### src/rtl/my_bitscan16.sv
// my_bitscan16: sequential set-bit scanner.
// Accepts one 16-bit word, then emits the 4-bit index of each set bit,
// lowest first, one index per beat on a valid/ready output stream.
// Optional feature macro: MY_BITSCAN16_POPCOUNT_EN adds the popcnt port,
// which reports the set-bit count of the last accepted word.
//
// Handshake semantics (both streams): a transfer happens on a rising clk
// edge where valid and ready are both 1. A producer holds valid and its
// payload stable until the transfer; valid never depends on ready.
// The state register is visible as busy (SCAN) / in_ready (IDLE).
module my_bitscan16 (
    input  logic        clk,
    input  logic        reset,
    input  logic        in_valid,
    output logic        in_ready,
    input  logic [15:0] in,
    output logic        out_valid,
    input  logic        out_ready,
    output logic [3:0]  out_idx,
    output logic        out_last,
    output logic        busy,
    output logic        any
`ifdef MY_BITSCAN16_POPCOUNT_EN
    ,
    output logic [4:0]  popcnt
`endif
);

    localparam logic ST_IDLE = 1'b0;
    localparam logic ST_SCAN = 1'b1;

    logic        state;
    logic [15:0] pend;
    logic [3:0]  low_idx;
    logic        pend_single;
    logic        accept;
    logic        beat;

    assign accept = in_valid && (state == ST_IDLE);
    assign beat   = out_ready && (state == ST_SCAN);

    // Lowest set bit of pend; scanning from the top lets lower bits win.
    always_comb begin
        low_idx = 4'd0;
        for (int i = 15; i >= 0; i--) begin
            if (pend[i]) begin
                low_idx = 4'(i);
            end
        end
    end

    // Exactly one bit left: clearing the lowest set bit leaves zero.
    assign pend_single = (pend != 16'd0) && ((pend & (pend - 16'd1)) == 16'd0);

    // Outputs decode only state and pend, so no input reaches an output
    // combinationally.
    assign in_ready  = (state == ST_IDLE);
    assign busy      = (state == ST_SCAN);
    assign out_valid = (state == ST_SCAN);
    assign out_idx   = low_idx;
    assign out_last  = (state == ST_SCAN) && pend_single;

    // Scanner state, pending bits and the any flag.
    always_ff @(posedge clk) begin
        if (reset) begin
            state <= ST_IDLE;
            pend  <= 16'd0;
            any   <= 1'b0;
        end else begin
            if (accept) begin
                any <= |in;
                // A zero word produces no beats, so the block stays idle.
                if (in != 16'd0) begin
                    pend  <= in;
                    state <= ST_SCAN;
                end
            end else if (beat) begin
                if (pend_single) begin
                    pend  <= 16'd0;
                    state <= ST_IDLE;
                end else begin
                    // Drop the lowest set bit just emitted.
                    pend <= pend & (pend - 16'd1);
                end
            end
        end
    end

`ifdef MY_BITSCAN16_POPCOUNT_EN
    logic [4:0] in_ones;

    // Set-bit count of the offered word.
    always_comb begin
        in_ones = 5'd0;
        for (int i = 0; i < 16; i++) begin
            in_ones = in_ones + {4'd0, in[i]};
        end
    end

    // Capture the count on accept; it holds until the next accept.
    always_ff @(posedge clk) begin
        if (reset) begin
            popcnt <= 5'd0;
        end else if (accept) begin
            popcnt <= in_ones;
        end
    end
`endif

endmodule
### config.mk
export PLATFORM = asap7
export DESIGN_NAME = my_bitscan16
export DESIGN_NICKNAME = d
export VERILOG_FILES = /design/src/rtl/my_bitscan16.sv
export SDC_FILE = /design/constraint.sdc
export NUM_CORES = 1
export LEC_CHECK = 0
export BUFFER_PORTS_ARGS = -buffer_cell BUFx2_ASAP7_75t_R
export CAP_MARGIN = 10
export CORE_AREA = 2 2 8.6 8.8
export CORNER = BC
export CTS_CLUSTER_DIAMETER = 8
export CTS_CLUSTER_SIZE = 28
export DETAILED_ROUTE_END_ITERATION = 6
export DIE_AREA = 0 0 10.6 10.8
export GPL_ROUTABILITY_DRIVEN = 1
export PLACE_DENSITY = 0.69
export SLEW_MARGIN = 0
export SYNTH_ARGS = -nofsm -noshare
export SYNTH_HDL_FRONTEND = slang
export SYNTH_SLANG_ARGS = --single-unit
### constraint.sdc
# times in ps, capacitances in fF
create_clock -name clk -period 315 [get_ports clk]
set_input_delay 15.75 -clock clk [delete_from_list [all_inputs] [get_ports clk]]
set_output_delay 15.75 -clock clk [all_outputs]
set_load 10 [all_outputs]
Yosys cells after proc, flatten, opt, wreduce, memory -nomap -nowiden
Index checks and enable logic that the tools add are counted.

storage, ports and cells
  register bits after elaboration = 18
  bits of input ports = 20

operators by class
  $add $sub $neg = 1
  eq/ne operators = 1
  mux-type cells = 24
  bitwise operators = 2
  reductions and logical operators = 12

operators with widths
  operator                                             number
  two-way mux 16 bit                                   4
  two-way mux 4 bit                                    16
  nonzero test 16 bit                                  2
  bitwise AND 16 bit                                   1
  logical NOT 16 bit                                   1
  OR reduction 16 bit                                  1
  subtractor 16 x 1 -> 16 bit (second input constant)  1
  logical AND 1 bit                                    4
  two-way mux 1 bit                                    4
  nonzero test 2 bit                                   2
  AND reduction 3 bit                                  1
  != test 2 x 1 -> 1 bit (second input constant)       1
  AND reduction 2 bit                                  1
  NOT 1 bit                                            1

Depth between registers and ports, before layout
Gate-level depths: netlist of the first run.

  word-level depth = 16
  mapped depth = 8

Worst setup path before layout of the first run
Ideal clock, no wire load.

  path type = flip-flop to flip-flop
  start = register state (netlist: busy)
  end = register state (netlist: busy)
  setup time = 11.8 ps
  arrival time = 242.2 ps
  data required time = 303.2 ps
  setup slack = 61.0 ps
  stages on the path, launching flop included = 6
  buffers on the path = 0
  clock period less this slack = 254.0 ps
  cells stage by stage = DFFHQNx1 > INVx1 > OA211x2 > OA211x2 > AND4x2 > AOI221x1

between the ends
  word-level cells in the longest chain between the ends = 4

RTL lines
  item                                                                           line  text
  from (decl)                                                                    32    logic state;
  from (signal assigned)                                                         66    state <= ST_IDLE;
  from (signal assigned)                                                         75    state <= ST_SCAN;
  from (signal assigned)                                                         80    state <= ST_IDLE;
  NOT 1 bit                                                                      39    assign accept = in_valid && (state == ST_IDLE);
  logical AND 1 bit                                                              39
  != test 2 x 1 -> 1 bit (no line) / nonzero test 2 bit (equally long branches)  --
  AND reduction 3 bit (no line)                                                  --

Several ways; a longest one is shown, not always the timed one.
A chain may end at the register's enable or synchronous reset.

Final worst setup path of the first run
  start = register pend[0]
  end = output port out_last

between the ends
  word-level cells in the longest chain between the ends = 5

RTL lines
  item                         line  text
  from (decl)                  33    logic [15:0] pend;
  from (signal assigned)       74    pend <= in;
  from (signal assigned)       83    pend <= pend & (pend - 16'd1);
  subtractor 16 x 1 -> 16 bit  53    assign pend_single = (pend != 16'd0) && ((pend & (pend - 16'd1)) == 16'd0);
  bitwise AND 16 bit           53
  logical NOT 16 bit           53
  logical AND 1 bit *          53
  logical AND 1 bit *          61    assign out_last = (state == ST_SCAN) && pend_single;
  to (decl)                    20    output logic out_last,

Every way passes the cells marked *; elsewhere a longest branch is shown, timed or not.

==> flow_metrics.env, run 1 <==
export IMPL_status="complete, no violations"
export IMPL_r2r_start="pend[0]$_SDFFE_PP0P_"
export IMPL_port_buffers=28
export IMPL_synth_warnings=1
export IMPL_path_common_cell="AND4x2"
export IMPL_drt_iter0_markers=31
export IMPL_hold_depth=3
export IMPL_synth_top_cell_area_share_pct=26.85
export IMPL_power_frac_clock_pct=16.5
export IMPL_clock_latency_ps=34
export IMPL_grt_overflow=0
export IMPL_p_sw_share_pct=39.68
export IMPL_powerDensity_nw_per_um2=12900
export IMPL_timing_final_crit_share_pct=89.14
export IMPL_setup_tns_ps=0
export IMPL_first_global_vias=1482
export IMPL_via_per_inst=6.630
export IMPL_synth_seq_area_share_pct=26.85
export IMPL_vias=1631
export IMPL_synthTopCellsByArea="DFFHQNx1 (27%), AO21x1 (9.8%), NAND2x1 (8.9%), AOI21x1 (8.4%), AND3x1 (4.5%)"
export IMPL_synth_cells=164
export IMPL_cts_buffers=3
export IMPL_fillerInstances=242
export IMPL_cp_num_cells=6
export IMPL_avgSynthCellArea_sq_um=0.1192
export IMPL_worstSetupPathType="reg2out"
export IMPL_die_h_um=10.80
export IMPL_initial_core_util_pct=46.18
export IMPL_ant_nets=0
export IMPL_comb_power_share_pct=47.5
export IMPL_worst_pin_slew_ps=80.65
export IMPL_cp_buffers_inverters=1
export IMPL_worstPathArrival_ps=265
export IMPL_synth_async_reset_ratio_pct=0
export IMPL_clock_skew_final_ps=2.794
export IMPL_final_cell_mix="BUFx2 (43), AO21x1 (22), NAND2x1 (20), DFFHQNx1 (18), AOI21x1 (14)"
export IMPL_start_kind="register"
export IMPL_switchingPower_mw=0.1184
export IMPL_sequentialPowerShare_pct=36.0
export IMPL_slew_viol_final=0
export IMPL_critPathCaptureType="primary output"
export IMPL_dp_cells=230
export IMPL_drc=0
export IMPL_syn_nets=184
export IMPL_path_max_fanout=11
export IMPL_core_sq_um=42.34
export IMPL_detail_route_wl_per_cell_um=1.740
export IMPL_synth_top_area_cell="DFFHQNx1"
export IMPL_r2r_end="busy$_SDFFE_PP0P_"
export IMPL_drt_first_pass_iters=4
export IMPL_p_leak_nw=13.66
export IMPL_ir_drop_uv=1913
export IMPL_cts_sinks=18
export IMPL_synth_seq_cells=18
export IMPL_grt_pass1_wl_um=693
export IMPL_design_area_sq_um=23.12
export IMPL_finalPower_mw=0.2983
export IMPL_p_int_mw=0.1799
export IMPL_placed_area_sq_um=21.91
export IMPL_drt_total_wl_um=428
export IMPL_clk_path_buf_depth=2
export IMPL_cts_root_buf="BUFx2"
export IMPL_rsz0062_at_grt="false"
export IMPL_cap_viol_max_count=0
export IMPL_ys_flop_type="DFFHQNx1"
export IMPL_holdCritPathClass="in2reg"
export IMPL_finalSetupViolCount=0
export IMPL_rr_worst_depth=6
export IMPL_area_delta_synth_final_pct=18.27
export IMPL_hold_violations=0
export IMPL_die_w_um=10.60
export IMPL_cp_slowest_stage_delay_ps=57
export IMPL_post_place_ws_ps=75.53
export IMPL_postLayoutSetupSlackWorst_ps=34.20
export IMPL_track_usage_pct=4.680
export IMPL_layout_nets=219
export IMPL_dp_hpwl_um=342.1
export IMPL_slew_headroom_pct=74.80
export IMPL_final_core_util_pct=54.61
export IMPL_drive_above_1_share_pct=40.40
export IMPL_critPathLaunch="pend[0]$_SDFFE_PP0P_"
export IMPL_worstSetupEndpoint="out_last"
export IMPL_diodes=0
export IMPL_fin_crit_ps=280.8
export IMPL_r2r_slack_ps=95
export IMPL_layout_commonest_cell="BUFx2"
export IMPL_htree_levels=1
export IMPL_worstPathRequired_ps=299
export IMPL_max_freq_mhz=3561
export IMPL_synth_distinct_cells=28
export IMPL_cp_cell_sequence="AND4x2 -> AND4x2 -> OA211x2 -> OA211x2 -> AND4x2 -> BUFx2"
export IMPL_syn_area_sq_um=19.55
export IMPL_dieArea_sq_um=114.5
export IMPL_place_congestion=0.5045
export IMPL_postCtsSetupBuffers=0
export IMPL_cts_tree="built"
export IMPL_crit_family="simple AND/OR/NAND/NOR gates"
export IMPL_fin_hold_ws_ps=0.3415
export IMPL_crit_slowest_cell="DFFHQNx1"
export IMPL_grt_max_degree=26
export IMPL_clk_pin_slew_ps=23
export IMPL_final_cell_count_no_fill=246
export IMPL_fp_row_count=24
export IMPL_io_pins=29
sequential cells by signal, indices dropped and copies added (netlist names):
name  cells
any       1
pend     16
busy      1
final cells by class:
cell class	count	area, sq um	area share (%)
inverter	13	0.5686	2.459
multi-input combinational	122	12.57	54.35
timing repair buffer	41	3.003	12.99
sequential	18	5.249	22.70
clock buffer	4	0.3353	1.450
tap	48	1.400	6.053
per-layer routing:
| layer | vias up | global-route usage [%] | share of wire (%) | wire (um) |
|---|---|---|---|---|
| M1 | 656 | - | - | - |
| M5 | 0 | 1.966 | 4.9 | 21 |
| M7 | - | 0 | 0 | 0 |
| M2 | 856 | 9.966 | 38 | 162 |
| M6 | 0 | 0 | 0 | 0 |
| M3 | 101 | 8.965 | 46 | 197 |
| M4 | 18 | 1.911 | 11 | 47 |
power groups by stage:
stage | registers (mW) | clock network (mW) | logic (mW)
floorplan | 0.109 | 0 | 0.124
global placement | 0.110 | 0 | 0.138
detailed placement | 0.111 | 0 | 0.139
CTS | 0.107 | 0.0499 | 0.142
global route | 0.108 | 0.0515 | 0.147
finish | 0.107 | 0.0492 | 0.142
synth_stat cells, types with 3 or more instances:
library cell,number
INVx1,13
NAND2x1,20
OAI21x1,3
AND4x2,5
AND3x1,10
BUFx6f,5
AOI211x1,3
OR4x1,3
AOI21x1,14
OR2x2,5
AO221x1,3
AND2x2,7
AO21x1,22
DFFHQNx1,18
BUFx2,6
OA21x2,7
OA211x2,6
cell families after synthesis:
group,after synthesis,share of synthesized area (%)
AOI/OAI and AO/OA,61,34.30
DFF,18,26.85
adders and majority gates,2,1.342
buffers and inverters,24,8.874
and+or+nand+nor,59,28.64
tightest hold or removal path, cell delays in order:
cell	delay [ps]
BUFx2	14
OAI21x1	6
AOI221x1	11
repair_timing:
action / in CTS / in global routing
endpoints found under the hold margin: 12 / 0
hold buffers: 12 / 0
gates resized for setup: 0 / 0
how the worst min path moves through the flow:
stage                  start                   end
floorplan           in_valid     busy$_SDFFE_PP0P_
global placement       in[9]  pend[9]$_SDFFE_PP0P_
detailed placement     in[9]  pend[9]$_SDFFE_PP0P_
CTS                 in_valid     busy$_SDFFE_PP0P_
global route        in_valid     busy$_SDFFE_PP0P_
finish              in_valid     busy$_SDFFE_PP0P_
Note: power is estimated with default switching activity, not from simulation.
==> run 2, diff against run 1 <==
--- a/config.mk
+++ b/config.mk
@@ -5,16 +5,18 @@
 export SDC_FILE = /design/constraint.sdc
 export NUM_CORES = 1
 export LEC_CHECK = 0
+export ABC_AREA = 1
 export BUFFER_PORTS_ARGS = -buffer_cell BUFx2_ASAP7_75t_R
 export CAP_MARGIN = 10
-export CORE_AREA = 2 2 8.6 8.8
+export CORE_AREA = 2 2 8.9 9.1
 export CORNER = BC
 export CTS_CLUSTER_DIAMETER = 8
 export CTS_CLUSTER_SIZE = 28
 export DETAILED_ROUTE_END_ITERATION = 6
-export DIE_AREA = 0 0 10.6 10.8
+export DIE_AREA = 0 0 10.9 11.1
 export GPL_ROUTABILITY_DRIVEN = 1
-export PLACE_DENSITY = 0.69
+export PLACE_DENSITY = 0.68
+export SKIP_CTS_REPAIR_TIMING = 1
 export SLEW_MARGIN = 0
 export SYNTH_ARGS = -nofsm -noshare
 export SYNTH_HDL_FRONTEND = slang
==> run 2 against run 1 <==
Area after synthesis grew 8.7%. Clock skew is 0.082 ps lower. Global-route usage shrank 0.11 points. Critical path type unchanged. Critical endpoint unchanged. Highest routed layer unchanged.
==> flow_metrics.env, run 2 <==
export IMPL_cp_buffers_inverters=1
export IMPL_dieArea_sq_um=121.0
export IMPL_rr_worst_depth=9
export IMPL_cts_sinks=18
export IMPL_setup_tns_ps=0
export IMPL_r2r_start="pend[0]$_SDFFE_PP0P_"
export IMPL_crit_family="simple AND/OR/NAND/NOR gates"
export IMPL_synth_comb_area_leader="compound AO/OA/AOI/OAI gates"
export IMPL_multi_input_area_sq_um=14.04
export IMPL_ys_flop_type="DFFHQNx1"
export IMPL_powerDensity_nw_per_um2=12920
export IMPL_synth_top_area_cell="DFFHQNx1"
export IMPL_path_max_fanout=8
export IMPL_synth_compound_area_share_pct=36.42
export IMPL_worstPathArrival_ps=258
export IMPL_synth_most_common_cell="OA21x2"
export IMPL_io_pins=29
export IMPL_hold_depth=3
export IMPL_vias=1640
export IMPL_slew_viol_final=0
export IMPL_synthTopCellsByArea="DFFHQNx1 (25%), OA21x2 (13%), AO21x1 (8.6%), NOR2x1 (8.6%), AOI21x1 (7.7%)"
export IMPL_dp_cells=260
export IMPL_synth_warnings=1
export IMPL_area_delta_synth_final_pct=14.06
export IMPL_synth_seq_area_share_pct=24.69
export IMPL_diodes=0
export IMPL_fillerInstances=277
export IMPL_clock_latency_ps=33
export IMPL_clk_pin_slew_ps=24
export IMPL_drt_first_pass_iters=4
export IMPL_avgSynthCellArea_sq_um=0.1113
export IMPL_synth_distinct_cells=21
export IMPL_layout_commonest_cell="BUFx2"
export IMPL_syn_nets=211
export IMPL_cts_root_buf="BUFx2"
export IMPL_ant_nets=0
export IMPL_port_buffers=28
export IMPL_hold_violations=0
export IMPL_final_cell_mix="BUFx2 (32), OA21x2 (27), INVx1 (22), NOR2x1 (21), AO21x1 (21)"
export IMPL_max_freq_mhz=3649
export IMPL_first_global_vias=1525
export IMPL_clock_skew_final_ps=2.711
export IMPL_worst_pin_slew_ps=77.36
export IMPL_drt_total_wl_um=454
export IMPL_min_delay_start="reset"
export IMPL_grt_overflow=0
export IMPL_grt_pass1_wl_um=726
export IMPL_min_to="pend[5]$_SDFFE_PP0P_"
export IMPL_crit_slowest_cell="DFFHQNx1"
export IMPL_synth_top_cell_area_share_pct=24.69
export IMPL_grt_max_degree=22
export IMPL_finalPower_mw=0.3132
export IMPL_cp_cell_sequence="NAND2x2 -> NOR2x2 -> NAND2x2 -> NOR2x2 -> NAND2x2 -> NAND2x1 -> NAND3x1 -> NOR2x2 -> BUFx2"
export IMPL_critPathCaptureType="primary output"
export IMPL_drt_iter0_markers=36
export IMPL_fp_row_count=25
export IMPL_place_congestion=0.4968
export IMPL_ir_drop_uv=2141
export IMPL_register_area_sq_um=5.249
export IMPL_drive_above_1_share_pct=36.45
export IMPL_cp_slowest_stage_delay_ps=59
export IMPL_synthSimpleGateAreaFrac_pct=29.63
export IMPL_detail_route_wl_per_cell_um=1.720
export IMPL_dp_hpwl_um=365.7
export IMPL_critPathLaunch="pend[0]$_SDFFE_PP0P_"
export IMPL_timing_final_crit_share_pct=87.01
export IMPL_worstSetupPathType="reg2out"
export IMPL_core_sq_um=45.93
export IMPL_top_register="pend"
export IMPL_drc=0
export IMPL_clk_path_buf_depth=2
export IMPL_die_h_um=11.10
export IMPL_die_w_um=10.90
export IMPL_finalSetupViolCount=0
export IMPL_start_kind="register"
export IMPL_status="complete, no violations"
export IMPL_synth_cells=191
export IMPL_final_cell_count_no_fill=264
export IMPL_rsz0062_at_grt="false"
export IMPL_r2r_slack_ps=100
export IMPL_via_per_inst=6.212
export IMPL_synth_seq_cells=18
export IMPL_htree_levels=1
export IMPL_holdCritPathClass="in2reg"
export IMPL_syn_area_sq_um=21.26
export IMPL_initial_core_util_pct=46.29
export IMPL_layout_nets=236
export IMPL_cts_tree="built"
export IMPL_yosys_top_cells_count="OA21x2 (27), INVx1 (22), AO21x1 (21), NOR2x1 (21), DFFHQNx1 (18)"
export IMPL_final_core_util_pct=52.79
export IMPL_r2r_end="busy$_SDFFE_PP0P_"
export IMPL_p_leak_nw=14.03
export IMPL_cts_buffers=3
export IMPL_slew_headroom_pct=75.82
export IMPL_worstPathRequired_ps=299
export IMPL_cap_viol_max_count=0
export IMPL_synth_adder_area_share_pct=0
export IMPL_largest_reg_flops=16
export IMPL_fin_crit_ps=274.1
export IMPL_synth_async_reset_ratio_pct=0
export IMPL_track_usage_pct=4.569
export IMPL_synth_xor_area_share_pct=0
## run 2: worst max-delay path by stage
stage | endpoint | slack, ps | cells after the start
finish | out_last | 41 | 9
global route | out_last | 31 | 9
CTS | out_last | 42 | 9
detailed placement | out_last | 83 | 9
global placement | out_last | 85 | 9
floorplan | pend[12]$_SDFFE_PP0P_ | 58 | 7
## run 2: cells by family (layout without fill, tap and decap cells)
kind of cell | Yosys count | after routing
compound gates | 75 | 75
flops | 18 | 18
buf+inv | 34 | 57
simple gates | 64 | 64
## run 2: layer usage
layer	vias up	share of wire, %	track usage (%)	wire length (um)
M1	683	-	-	-
M6	0	0	0	0
M2	856	39	9.852	179
M4	24	6.2	1.305	28
M3	77	48	8.875	216
M7	-	0	0	0
M5	0	6.8	2.117	31
## run 2: power breakdown
part	switching, mW	internal [mW]
combinational	0.0997	0.0630
sequential	0.0127	0.0976
clock	0.0272	0.0131
total	0.140	0.174
## run 2: worst min-delay path: cells and delay by family
family	cells	cell delay (ps)
AO/OA/AOI/OAI	2	18
buffers and inverters	1	15
## run 2: layout make-up
class                      count  share of cell area [%]
sequential                    18                   21.65
multi-input combinational    139                   57.91
inverter                      24                   4.450
timing repair buffer          30                   9.080
clock buffer                   3                  0.9020
tap                           50                   6.013
## run 2: through the flow
stage / worst slack [ps] / hold slack, ps / area (sq um)
6_report: 40.92 / 2.581 / 24.25
5_1_grt: 30.97 / 1.881 / 24.25
4_1_cts: 41.85 / -3.958 / 24.17
3_5_place_dp: 82.57 / 34.49 / 23.95
3_3_place_gp: 84.74 / 34.57 / 23.95
2_1_floorplan: 57.67 / 20.02 / 21.26
==> run 3, diff against run 2 <==
--- a/config.mk
+++ b/config.mk
@@ -8,14 +8,14 @@
 export ABC_AREA = 1
 export BUFFER_PORTS_ARGS = -buffer_cell BUFx2_ASAP7_75t_R
 export CAP_MARGIN = 10
-export CORE_AREA = 2 2 8.9 9.1
+export CORE_AREA = 2 2 8.1 8.3
 export CORNER = BC
 export CTS_CLUSTER_DIAMETER = 8
 export CTS_CLUSTER_SIZE = 28
 export DETAILED_ROUTE_END_ITERATION = 6
-export DIE_AREA = 0 0 10.9 11.1
+export DIE_AREA = 0 0 10.1 10.3
 export GPL_ROUTABILITY_DRIVEN = 1
-export PLACE_DENSITY = 0.68
+export PLACE_DENSITY = 0.83
 export SKIP_CTS_REPAIR_TIMING = 1
 export SLEW_MARGIN = 0
 export SYNTH_ARGS = -nofsm -noshare
==> run 3 against run 2 <==
Sequential power about the same. Register-to-register slack about the same. Count of clock-buffer cells in the layout unchanged. First-iteration DRC count shrank 61%. Die area fell by 14%. Routed wire length down 0.88%. Critical path depth is the same. Largest cell class unchanged. Largest power group unchanged.
==> flow_metrics.env, run 3 (same netlist as run 2, synthesis figures left out) <==
export IMPL_status="complete, no violations"
export IMPL_dp_cells=254
export IMPL_grt_overflow=0
export IMPL_clock_skew_final_ps=2.388
export IMPL_io_pins=29
export IMPL_grt_max_degree=22
export IMPL_first_global_vias=1590
export IMPL_setup_tns_ps=0
export IMPL_drt_iter0_markers=14
export IMPL_cts_root_buf="BUFx2"
export IMPL_timing_final_crit_share_pct=87.58
export IMPL_cap_viol_max_count=0
export IMPL_layout_nets=236
export IMPL_grt_pass1_wl_um=714
export IMPL_core_sq_um=35.93
export IMPL_area_delta_synth_final_pct=13.24
export IMPL_htree_levels=1
export IMPL_p_leak_nw=14.03
export IMPL_top_register="pend"
export IMPL_clk_path_buf_depth=2
export IMPL_drt_first_pass_iters=3
export IMPL_post_place_ws_ps=79.44
export IMPL_cp_slowest_stage_delay_ps=61
export IMPL_port_buffers=28
export IMPL_track_usage_pct=5.197
export IMPL_initial_core_util_pct=59.17
export IMPL_detail_route_wl_per_cell_um=1.744
export IMPL_fillerInstances=196
export IMPL_rsz0062_at_grt="false"
export IMPL_cts_sinks=18
export IMPL_worstPathArrival_ps=260
export IMPL_holdCritPathClass="in2reg"
export IMPL_max_freq_mhz=3625
export IMPL_clk_pin_slew_ps=24
export IMPL_diodes=0
export IMPL_drive_above_1_share_pct=36.45
export IMPL_critPathCaptureType="primary output"
export IMPL_path_max_fanout=8
export IMPL_postLayoutSetupSlackWorst_ps=39.14
export IMPL_final_cell_mix="BUFx2 (32), OA21x2 (27), INVx1 (22), NOR2x1 (21), AO21x1 (21)"
export IMPL_slew_headroom_pct=75.86
export IMPL_cts_buffers=3
export IMPL_worstSetupPathType="reg2out"
export IMPL_fin_crit_ps=275.9
export IMPL_min_delay_start="reset"
export IMPL_design_area_sq_um=24.07
export IMPL_hold_depth=3
export IMPL_vias=1702
export IMPL_r2r_end="busy$_SDFFE_PP0P_"
export IMPL_worstPathRequired_ps=299
export IMPL_ir_drop_uv=3423
export IMPL_drt_total_wl_um=450
export IMPL_final_core_util_pct=67.00
export IMPL_min_to="pend[13]$_SDFFE_PP0P_"
export IMPL_finalSetupViolCount=0
export IMPL_final_cell_count_no_fill=258
export IMPL_dieArea_sq_um=104.0
export IMPL_crit_slowest_cell="DFFHQNx1"
export IMPL_slew_viol_final=0
export IMPL_die_h_um=10.30
export IMPL_powerDensity_nw_per_um2=13050
export IMPL_r2r_slack_ps=100
export IMPL_r2r_start="pend[1]$_SDFFE_PP0P_"
export IMPL_clock_latency_ps=34
export IMPL_fp_row_count=22
export IMPL_dp_hpwl_um=364.9
export IMPL_cts_tree="built"
export IMPL_place_congestion=0.5415
export IMPL_die_w_um=10.10
export IMPL_layout_commonest_cell="BUFx2"
export IMPL_placed_area_sq_um=23.78
export IMPL_cp_cell_sequence="NAND2x2 -> NOR2x2 -> NAND2x2 -> NOR2x2 -> NAND2x2 -> NAND2x1 -> NAND3x1 -> NOR2x2 -> BUFx2"
export IMPL_start_kind="register"
export IMPL_hold_violations=0
export IMPL_largest_reg_flops=16
export IMPL_rr_worst_depth=9
export IMPL_drc=0
export IMPL_ant_nets=0
export IMPL_via_per_inst=6.597
export IMPL_worst_pin_slew_ps=77.26
[run 3: cell counts in the layout (fill, tap and decap cells not counted)]
No cell type changed its count.
[run 3: power by group]
group	total, mW	internal [mW]	switching (mW)	leakage (nW)
Clock	0.0409	0.0131	0.0278	0.130
Combinational	0.163	0.0630	0.0999	11.0
Sequential	0.110	0.0976	0.0127	2.90
Total	0.314	0.174	0.140	14.0
[run 3: final cells by class]
type	count	area, sq um	area share, %
Timing Repair Buffer	30	2.202	9.146
Multi-Input combinational cell	139	14.04	58.33
Clock buffer	3	0.2187	0.9085
Inverter	24	1.079	4.482
Sequential cell	18	5.249	21.80
Tap cell	44	1.283	5.330
[run 3: metal layers]
layer  track usage [%]  vias up  wire (um)  share of wire [%]
M1                   -      683          -                  -
M2               10.71      911        158                 35
M3               10.35       89        225                 50
M4               2.133       19         42                9.3
M5               2.024        0         23                5.1
M6                   0        0          0                  0
M7                   0        -          0                  0
[run 3: worst max-delay path: cells and delay by family, from the launching register on]
family | cells | cell delay [ps]
AND/OR/NAND/NOR | 8 | 135
flip-flops | 1 | 61
buffers and inverters | 1 | 27
[run 3: worst max-delay path by stage]
stage | from | endpoint | slack, ps | depth (start not counted)
detailed placement | pend[1]$_SDFFE_PP0P_ | out_last | 79 | 9
CTS | pend[1]$_SDFFE_PP0P_ | out_last | 40 | 9
global route | pend[1]$_SDFFE_PP0P_ | out_last | 31 | 9
global placement | pend[1]$_SDFFE_PP0P_ | out_last | 85 | 9
finish | pend[1]$_SDFFE_PP0P_ | out_last | 39 | 9
floorplan | busy$_SDFFE_PP0P_ | pend[12]$_SDFFE_PP0P_ | 58 | 7
[run 3: stage by stage]
step	power (mW)	hold slack, ps
floorplan	0.2546	20.02
global placement	0.2746	33.96
detailed placement	0.2761	34.66
CTS	0.3147	-4.438
global route	0.3230	2.098
finish	0.3141	1.803
